### config.mk
export PLATFORM = asap7
export DESIGN_NAME = instr_fetch_unit
export DESIGN_NICKNAME = d
export VERILOG_FILES = /design/src/rtl/fetch_pkg.sv /design/src/rtl/sync_fifo.sv /design/src/rtl/instr_fetch_unit.sv
export SDC_FILE = /design/constraint.sdc
export NUM_CORES = 1
export LEC_CHECK = 0
export BUFFER_PORTS_ARGS = -buffer_cell BUFx4_ASAP7_75t_R
export CAP_MARGIN = 20
export CORE_ASPECT_RATIO = 1.4
export CORE_MARGIN = 0.5
export CORE_UTILIZATION = 25
export CORNER = BC
export DETAILED_ROUTE_END_ITERATION = 6
export PLACE_DENSITY = 0.51
export SLEW_MARGIN = 10
export SYNTH_ARGS = -nofsm -noshare
export SYNTH_HDL_FRONTEND = slang
export SYNTH_SLANG_ARGS = --single-unit
### constraint.sdc
# times in ps, capacitances in fF
create_clock -name clk -period 260 [get_ports clk]
set_input_delay 13 -clock clk [delete_from_list [all_inputs] [get_ports clk]]
set_output_delay 13 -clock clk [all_outputs]
set_load 5 [all_outputs]
### src/rtl/fetch_pkg.sv
// Shared types for the instruction fetch unit: address FSM states and the
// {instruction, pc} record held in the instruction buffer.
package fetch_pkg;

    localparam int unsigned FETCH_ADDR_W = 32;
    localparam int unsigned FETCH_DATA_W = 32;

    typedef enum logic [0:0] {
        FETCH_IDLE,
        FETCH_REQ
    } fetch_state_e;

    typedef struct packed {
        logic [FETCH_DATA_W-1:0] instr;
        logic [FETCH_ADDR_W-1:0] pc;
    } fetch_entry_t;

endpackage

### src/rtl/sync_fifo.sv
// Small synchronous FIFO with occupancy count and a flush that empties it.
// Push into a full FIFO is accepted only when a pop frees the slot in the same cycle.
module sync_fifo #(
    parameter int unsigned WIDTH = 32,
    parameter int unsigned DEPTH = 2
) (
    input  logic                       clk,
    input  logic                       rst_n,
    input  logic                       push,
    input  logic [WIDTH-1:0]           wdata,
    input  logic                       pop,
    input  logic                       flush,
    output logic [WIDTH-1:0]           rdata,
    output logic [$clog2(DEPTH+1)-1:0] count
);

    localparam int unsigned PtrW = (DEPTH > 1) ? $clog2(DEPTH) : 1;
    localparam int unsigned CntW = $clog2(DEPTH + 1);
    localparam logic [PtrW-1:0] LastIdx = PtrW'(DEPTH - 1);

    logic [WIDTH-1:0] mem_q [DEPTH];
    logic [PtrW-1:0]  wr_ptr_q, rd_ptr_q;
    logic [CntW-1:0]  count_q, count_d;
    logic             full, empty, do_push, do_pop;

    assign full    = (count_q == CntW'(DEPTH));
    assign empty   = (count_q == '0);
    assign do_pop  = pop && !empty;
    assign do_push = push && (!full || do_pop);

    always_comb begin
        count_d = count_q;
        if (do_push && !do_pop) begin
            count_d = count_q + CntW'(1);
        end else if (do_pop && !do_push) begin
            count_d = count_q - CntW'(1);
        end
    end

    always_ff @(posedge clk) begin
        if (!rst_n) begin
            wr_ptr_q <= '0;
            rd_ptr_q <= '0;
            count_q  <= '0;
        end else if (flush) begin
            wr_ptr_q <= '0;
            rd_ptr_q <= '0;
            count_q  <= '0;
        end else begin
            if (do_push) begin
                wr_ptr_q <= (wr_ptr_q == LastIdx) ? '0 : wr_ptr_q + PtrW'(1);
            end
            if (do_pop) begin
                rd_ptr_q <= (rd_ptr_q == LastIdx) ? '0 : rd_ptr_q + PtrW'(1);
            end
            count_q <= count_d;
        end
    end

    // Storage is not reset; contents are only observed while count is nonzero.
    always_ff @(posedge clk) begin
        if (do_push && !flush) begin
            mem_q[wr_ptr_q] <= wdata;
        end
    end

    assign rdata = mem_q[rd_ptr_q];
    assign count = count_q;

    assert property (@(posedge clk) disable iff (!rst_n) push |-> (!full || do_pop || flush))
        else $error("sync_fifo overflow");
    assert property (@(posedge clk) disable iff (!rst_n) pop |-> (!empty || flush))
        else $error("sync_fifo underflow");

endmodule

### src/rtl/instr_fetch_unit.sv
// Instruction fetch unit: issues PC fetch addresses on the instruction bus and
// returns PC-tagged instructions to the decoder; a flush drops all older fetches.
module instr_fetch_unit
    import fetch_pkg::*;
#(
    parameter int unsigned DEPTH  = 2,
    parameter int unsigned ADDR_W = FETCH_ADDR_W,
    parameter int unsigned DATA_W = FETCH_DATA_W
) (
    input  logic              clk,
    input  logic              rst_n,
    input  logic [ADDR_W-1:0] pc_i,
    input  logic              pc_valid_i,
    output logic              pc_ready_o,
    input  logic              flush_i,
    output logic              instr_req_o,
    output logic [ADDR_W-1:0] instr_addr_o,
    input  logic              instr_gnt_i,
    input  logic              instr_rvalid_i,
    input  logic [DATA_W-1:0] instr_rdata_i,
    output logic              instr_valid_o,
    output logic [DATA_W-1:0] instr_o,
    output logic [ADDR_W-1:0] instr_pc_o,
    input  logic              instr_ready_i
);

    localparam int unsigned CntW = $clog2(DEPTH + 1);
    localparam int unsigned EntW = $bits(fetch_entry_t);

    fetch_state_e      state_q, state_d;
    logic [ADDR_W-1:0] pc_q, pc_d;
    logic              stale_q, stale_d;
    logic [CntW-1:0]   discard_q, discard_d;
    logic [CntW:0]     discard_sum;
    logic [CntW-1:0]   tag_count, buf_count;
    logic [ADDR_W-1:0] tag_pc;
    logic              req_live, tag_push, rsp_live, buf_pop, credit_ok;
    fetch_entry_t      buf_wdata, buf_rdata;

    // A request raised before a flush stays on the bus; it is live only if not stale.
    assign req_live  = (state_q == FETCH_REQ) && !stale_q;
    assign tag_push  = req_live && instr_gnt_i;
    assign rsp_live  = instr_rvalid_i && (discard_q == '0);
    assign buf_pop   = instr_valid_o && instr_ready_i;
    assign credit_ok = ((CntW+1)'(tag_count) + (CntW+1)'(buf_count)) < (CntW+1)'(DEPTH);

    assign pc_ready_o = rst_n && !flush_i && (state_q == FETCH_IDLE) &&
                        (discard_q == '0) && credit_ok;

    always_comb begin
        state_d = state_q;
        pc_d    = pc_q;
        stale_d = stale_q;
        unique case (state_q)
            FETCH_IDLE: begin
                if (pc_valid_i && pc_ready_o) begin
                    state_d = FETCH_REQ;
                    pc_d    = pc_i;
                    stale_d = 1'b0;
                end
            end
            FETCH_REQ: begin
                if (instr_gnt_i) begin
                    state_d = FETCH_IDLE;
                    stale_d = 1'b0;
                end else if (flush_i) begin
                    stale_d = 1'b1;
                end
            end
            default: state_d = FETCH_IDLE;
        endcase
    end

    // On flush every in-flight response (plus a live pending request) becomes a discard.
    always_comb begin
        discard_sum = (CntW+1)'(discard_q) + (CntW+1)'(tag_count) + (CntW+1)'(req_live) -
                      (CntW+1)'(instr_rvalid_i);
        discard_d   = discard_q;
        if (flush_i) begin
            discard_d = discard_sum[CntW-1:0];
        end else if (instr_rvalid_i && (discard_q != '0)) begin
            discard_d = discard_q - CntW'(1);
        end
    end

    always_ff @(posedge clk) begin
        if (!rst_n) begin
            state_q   <= FETCH_IDLE;
            pc_q      <= '0;
            stale_q   <= 1'b0;
            discard_q <= '0;
        end else begin
            state_q   <= state_d;
            pc_q      <= pc_d;
            stale_q   <= stale_d;
            discard_q <= discard_d;
        end
    end

    sync_fifo #(
        .WIDTH (ADDR_W),
        .DEPTH (DEPTH)
    ) u_tag_fifo (
        .clk   (clk),
        .rst_n (rst_n),
        .push  (tag_push),
        .wdata (pc_q),
        .pop   (rsp_live),
        .flush (flush_i),
        .rdata (tag_pc),
        .count (tag_count)
    );

    assign buf_wdata.instr = instr_rdata_i;
    assign buf_wdata.pc    = tag_pc;

    sync_fifo #(
        .WIDTH (EntW),
        .DEPTH (DEPTH)
    ) u_instr_buf (
        .clk   (clk),
        .rst_n (rst_n),
        .push  (rsp_live),
        .wdata (buf_wdata),
        .pop   (buf_pop),
        .flush (flush_i),
        .rdata (buf_rdata),
        .count (buf_count)
    );

    assign instr_req_o   = (state_q == FETCH_REQ);
    assign instr_addr_o  = {pc_q[ADDR_W-1:2], 2'b00};
    assign instr_valid_o = (buf_count != '0);
    assign instr_o       = instr_valid_o ? buf_rdata.instr : '0;
    assign instr_pc_o    = instr_valid_o ? buf_rdata.pc : '0;

    assert property (@(posedge clk) disable iff (!rst_n) flush_i |-> discard_sum <= (CntW+1)'(DEPTH))
        else $error("discard counter overflow");
    assert property (@(posedge clk) disable iff (!rst_n) rsp_live |-> tag_count != '0)
        else $error("response without outstanding request");

endmodule

After elaboration in Yosys (flattened, before gate mapping)
Memories as Yosys holds them, arrays and structs flattened. A register that Yosys moved wholly into a read port is not among the register bits. Index checks and enable logic that the tools add are counted.

Reduce and logical (&&, ||, !) cells: 43. Shift operators: 0. $mul: 0. Div/mod/pow operators: 0. Bitwise gates (word level): 2. Order comparisons: 1. Multiplexer cells: 27. Equality and inequality tests: 4. Add/subtract/negate cells: 13.

Operators by type and width (number): two-way mux 32 bit (2); logical AND 1 bit (20); two-way mux 1 bit (17); two-way mux 2 bit (6); zero test 1 bit (10); nonzero test 2 bit (5); zero test 2 bit (3); subtractor 2 x 1 -> 2 bit, second input constant (3); adder 1 bit, second input constant (4); adder 2 x 1 -> 2 bit, second input constant (2); equality test 2 bit, second input constant (2); case mux 1 bit (2 select lines) (2); AND reduction 2 bit (2); adder 2 x 2 -> 3 bit (1); less-than comparator 3 x 2 -> 1 bit, second input constant (1); != test 3 bit, second input constant (1); adder 2 x 1 -> 2 bit (1); adder 2 bit (1); logical OR 1 bit (2); != test 2 x 1 -> 1 bit, second input constant (1); inverter 1 bit (2); OR reduction 2 bit (1); subtractor 2 x 1 -> 2 bit (1).

RAM bits: 192. Memory bits (read-only): 0. Output and inout bits: 99. Logic and storage cells: 102. Memories kept: 2. Bits of input ports: 71. Bits in registers: 44. Latch bits: 0.

Memories: u_instr_buf.mem_q (words 2, bits a word 64, rd ports 1, clocked after Yosys merged registers in 1, write ports 1, line sync_fifo.sv:21) `logic [WIDTH-1:0] mem_q [DEPTH];`; u_tag_fifo.mem_q (words 2, bits a word 32, rd ports 1, clocked after Yosys merged registers in 1, write ports 1, line sync_fifo.sv:21).

Logic depth before layout (Yosys ltp)
Depth after elaboration: 9. Gate-level depth with buffers: 8. Gate-level depth less buffers: 5.

Hierarchy
Synthesis repeated with hierarchy kept, for this count alone.

Cell total of the unflattened synthesis: 1423. Area, all modules: 172.365 um^2.

By module, submodules not included: sync_fifo (u_instr_buf) (area each 91.869 um^2, sequential area each 38.783 um^2, times used 1, cells each 742); sync_fifo (u_tag_fifo) (area each 47.662 um^2, sequential area each 20.120 um^2, times used 1, cells each 384); instr_fetch_unit (area each 32.834 um^2, sequential area each 10.498 um^2, times used 1, cells each 297).

Worst setup path before layout
OpenSTA, ideal clock, no wires.

Kind: flip-flop to flip-flop. Start: register discard_q[1]. End: memory u_instr_buf.mem_q[0][0] (netlist bit). Period minus slack after synthesis: 196.5 ps. Cell stages (with the launch flop): 7. Setup time: 15.0 ps. Slack: 63.5 ps. Data arrival time: 181.4 ps. Path buffers: 3. Required time: 245.0 ps. Path through: DFFHQNx1 > AND3x4 > BUFx6f > AND4x2 > BUFx4f > BUFx3 > AO21x2.

Longest elaborated chain between the ends: 6.

RTL lines: start: declaration (line instr_fetch_unit.sv:33) `logic [CntW-1:0] discard_q, discard_d;`; start signal: assignment (line instr_fetch_unit.sv:96) `discard_q <= discard_d;`; zero test 2 bit (line instr_fetch_unit.sv:43) `assign rsp_live = instr_rvalid_i && (discard_q == '0);`; logical AND 1 bit (line instr_fetch_unit.sv:43); logical AND 1 bit (line sync_fifo.sv:29) `assign do_push = push && (!full || do_pop);`; logical AND 1 bit (line sync_fifo.sv:62) `if (do_push && !flush) begin`; two-way mux 1 bit (line sync_fifo.sv:62); two-way mux 1 bit (implied by the code) (line sync_fifo.sv:63) `mem_q[wr_ptr_q] <= wdata;`; end: declaration (line sync_fifo.sv:21).

Every way passes these cells.

==> flow_metrics.env <==
export IMPL_yosys_area_share_simple=0.194
export IMPL_cts_tree="done"
export IMPL_dieArea_um2=689
export IMPL_sequentialPowerShare=0.474
export IMPL_r2r_cells=8
export IMPL_yosys_top_cells_area="DFFHQNx1 (44%), NAND2x1 (12%), OA21x2 (10%), OA211x2 (7.1%), INVx1 (3.8%)"
export IMPL_antenna_cells=0
export IMPL_htreeDepth=1
export IMPL_synthXorXnorAreaFrac=0.00605
export IMPL_synth_area_um2=159
export IMPL_finalCritPeriodShare=0.989
export IMPL_synthAdderAreaFrac=0.000824
export IMPL_grt_max_degree=68
export IMPL_syn_inst=1226
export IMPL_yosys_area_top_type="DFFHQNx1"
export IMPL_area_delta_synth_final_pct=24.2
export IMPL_synth_compound_area_frac=0.246
export IMPL_drtAntennaViolNets=0
export IMPL_vias_per_cell=6.06
export IMPL_combPwrFrac=0.294
export IMPL_r2r_start="discard_q[1]"
export IMPL_ir_worst_vdd_mv=9.17
export IMPL_clkSinkCount=238
export IMPL_p_sw_mw=1.32
export IMPL_grt_first_pass_wirelength_mm=5.13
export IMPL_ys_seq_elements=238
export IMPL_cts_root_buf="BUFx8"
export IMPL_dp_cells=1511
export IMPL_wire_per_inst_um=1.78
export IMPL_status="completed"
export IMPL_crit_path_max_fanout=66
export IMPL_post_route_drc_count=0
export IMPL_critPathSlowestCell="DFFHQNx3"
export IMPL_start_kind="flip-flop"
export IMPL_power_frac_clock=0.231
export IMPL_synth_cell_types=34
export IMPL_finClkSkew_ps=6.48
export IMPL_nets=1629
export IMPL_m2_length_mm=1.39
export IMPL_yosysWarnings=1
export IMPL_numCtsBuffers=15
export IMPL_r2r_end="u_instr_buf.mem_q[1][55]"
export IMPL_clock_fmax_mhz=3890
export IMPL_p_int_mw=3.49
export IMPL_cellLeakagePower_nw=130
export IMPL_dieHeight_um=30.9
export IMPL_ios=170
export IMPL_worstSetupEndpoint="instr_o[27]"
export IMPL_synth_top_area_frac=0.436
export IMPL_fin_crit_ps=257
export IMPL_netSwitchingFraction=0.275
export IMPL_hp_start="instr_rdata_i[22]"
export IMPL_seq_area_frac_synth=0.436
export IMPL_whs_ps=6.18
export IMPL_gp_congestion=0.523
export IMPL_drt_iter0_drc=134
export IMPL_slew_headroom=0.649
export IMPL_core_um2=632
export IMPL_port_buffers=167
export IMPL_grt_pass1_vias=10400
export IMPL_num_fill_cells=2922
export IMPL_slew_violations=0
export IMPL_num_rows=110
export IMPL_cp_end_kind="output port"
export IMPL_drv_cap=0
export IMPL_drt_pass1_iter_count=2
export IMPL_cp_arrival_ps=244
export IMPL_dp_hpwl_mm=2.11
export IMPL_grt_usage=0.0557
export IMPL_cp_required_ps=247
export IMPL_setup_viol=0
export IMPL_ff2ff_setup_slack_ps=22
export IMPL_hold_viol=0
export IMPL_path_clk_slew_ps=15
export IMPL_clkLatencyLatePin_ps=65
export IMPL_routed_wl_mm=3.18
export IMPL_initial_core_util=0.252
export IMPL_drive_gt1_frac=0.525
export IMPL_crit_type="reg2out"
export IMPL_clk_path_buf_depth=3
export IMPL_critPathMaxStageDelay_ps=55
export IMPL_crit_path_cell_trace="BUFx16f -> OA211x2 -> BUFx4"
export IMPL_final_core_util=0.313
export IMPL_grt_overflow=0
export IMPL_synth_comb_area_leader="compound AO/OA/AOI/OAI gates"
export IMPL_dr_wl_m4_um=212
export IMPL_syn_avg_cell_area_um2=0.130
export IMPL_vias=10800
export IMPL_worst_slew_pin_slew_ps=112
export IMPL_dr_wl_m3_mm=1.50
export IMPL_fin_cells=1785
export IMPL_p_per_area_nw_per_um2=24400
export IMPL_die_x_um=22.3
export IMPL_hold_path_class="in2reg"
-- area by class of cell --
| cell class | instances | area, um^2 | area share |
|---|---|---|---|
| well taps | 220 | 6.42 | 0.0325 |
| flip-flops and latches | 238 | 69.5 | 0.352 |
| clock inverters | 4 | 0.875 | 0.00443 |
| clock buffers | 20 | 5.35 | 0.0271 |
| tie cells | 2 | 0.0875 | 0.000443 |
| repair buffers | 440 | 38.2 | 0.193 |
| inverters | 139 | 6.08 | 0.0308 |
| multi-input cells | 722 | 71.1 | 0.360 |
-- stage by stage --
| step | setup slack, ps | area [um^2] | total power, mW | TNS, ps |
|---|---|---|---|---|
| global route | -1.51 | 198 | 4.98 | -1.51 |
| CTS | 1.76 | 196 | 4.85 | 0 |
| detailed placement | 30.3 | 173 | 3.61 | 0 |
| global placement | 34.1 | 173 | 3.59 | 0 |
| floorplan | 63.5 | 159 | 3.46 | 0 |
| finish | 2.74 | 198 | 4.81 | 0 |
-- layer usage --
| layer | global-route usage | vias up | part of all wire |
|---|---|---|---|
| M1 | - | 4594 | - |
| M2 | 0.130 | 5784 | 0.44 |
| M4 | 0.0158 | 78 | 0.067 |
| M5 | 0.0127 | 0 | 0.025 |
| M3 | 0.113 | 354 | 0.47 |
| M6 | 0 | 0 | 0 |
| M7 | 0 | - | 0 |
-- synthesized netlist by cell type --
| library cell | instances |
|---|---|
| BUFx2 | 80 |
| AOI21x1 | 6 |
| TIELOx1 | 1 |
| NAND3x2 | 1 |
| OA21x2 | 162 |
| OR3x1 | 8 |
| AND4x1 | 4 |
| MAJx2 | 1 |
| AO21x1 | 45 |
| AND5x2 | 1 |
| AND4x2 | 1 |
| BUFx12f | 13 |
| DFFHQNx1 | 238 |
| OR4x1 | 4 |
| OAI21x1 | 3 |
| AO22x1 | 1 |
| AND2x2 | 16 |
| NOR3x1 | 1 |
| OR2x2 | 1 |
| OA211x2 | 97 |
| NAND2x2 | 1 |
| INVx1 | 139 |
| AO21x2 | 56 |
| AOI221x1 | 1 |
| NAND2x1 | 227 |
| BUFx4f | 7 |
| BUFx6f | 5 |
| XNOR2x2 | 3 |
| NOR2x1 | 67 |
| AO31x2 | 1 |
| XOR2x2 | 3 |
| BUFx3 | 21 |
| AND3x4 | 1 |
| AND3x1 | 10 |
-- sequential cells by signal, summed over array words and instances, names as in the netlist, 2 cells and up, named ones only --
signal,flops
u_instr_buf.mem_q,128
u_instr_buf.count,2
u_tag_fifo.count,2
pc_q,32
u_tag_fifo.mem_q,64
discard_q,2
-- cells by family after synthesis --
kind of cell / after synthesis
adders and majority gates: 1
xor gates and xnor gates: 6
DFF: 238
buffers and inverters: 265
AOI/OAI and AO/OA: 372
and+or+nand+nor: 343
other: 1
-- placed cells by master, fill, tap and decap left out, types with 2 or more instances in the layout --
master    netlist  final
AND2x2         16     16
AND3x1         10     10
AND4x1          4      4
AO21x1         45     45
AO21x2         56     56
AOI21x1         6      6
BUFx12          0      2
BUFx16f         0     13
BUFx2          80    236
BUFx3          21     30
BUFx4           0    167
BUFx4f          7      2
BUFx6f          5      5
BUFx8           0      3
DFFHQNx1      238    229
DFFHQNx2        0      8
INVx1         139    139
INVx3           0      2
NAND2x1       227    227
NOR2x1         67     67
OA211x2        97     97
OA21x2        162    162
OAI21x1         3      3
OR3x1           8      7
OR4x1           4      2
OR4x2           0      2
TIELOx1         1      2
XNOR2x2         3      3
XOR2x2          3      3
-- power by group through the flow --
| stage | registers (mW) | clock network [mW] | logic [mW] |
|---|---|---|---|
| 6_report | 2.28 | 1.11 | 1.42 |
| 3_5_place_dp | 2.33 | 0 | 1.27 |
| 3_3_place_gp | 2.33 | 0 | 1.26 |
| 2_1_floorplan | 2.31 | 0 | 1.15 |
| 4_1_cts | 2.29 | 1.14 | 1.41 |
| 5_1_grt | 2.30 | 1.18 | 1.49 |
-- worst min-delay path by stage --
| stage | endpoint | cells after the start |
|---|---|---|
| CTS | u_instr_buf.mem_q[0][62] | 5 |
| floorplan | stale_q | 2 |
| global placement | u_instr_buf.mem_q[1][53] | 2 |
| finish | u_instr_buf.mem_q[0][54] | 5 |
| detailed placement | u_instr_buf.mem_q[1][53] | 2 |
| global route | u_instr_buf.mem_q[0][34] | 5 |
-- worst max-delay path, delay by kind of cell, from the launching register on --
family,cells,cell delay [ps]
flops,1,55
buf+inv,2,46
compound gates,1,44
-- what timing repair did --
action | 4_1_cts | 5_1_grt
hold buffers | 235 | 0
gates resized for setup | 4 | 13
endpoints found under the hold margin | 104 | 0
setup buffers | 0 | 15
setup endpoints to repair | 1 | 45
pin swaps | 0 | 6
(Power assumes the default switching activity.)
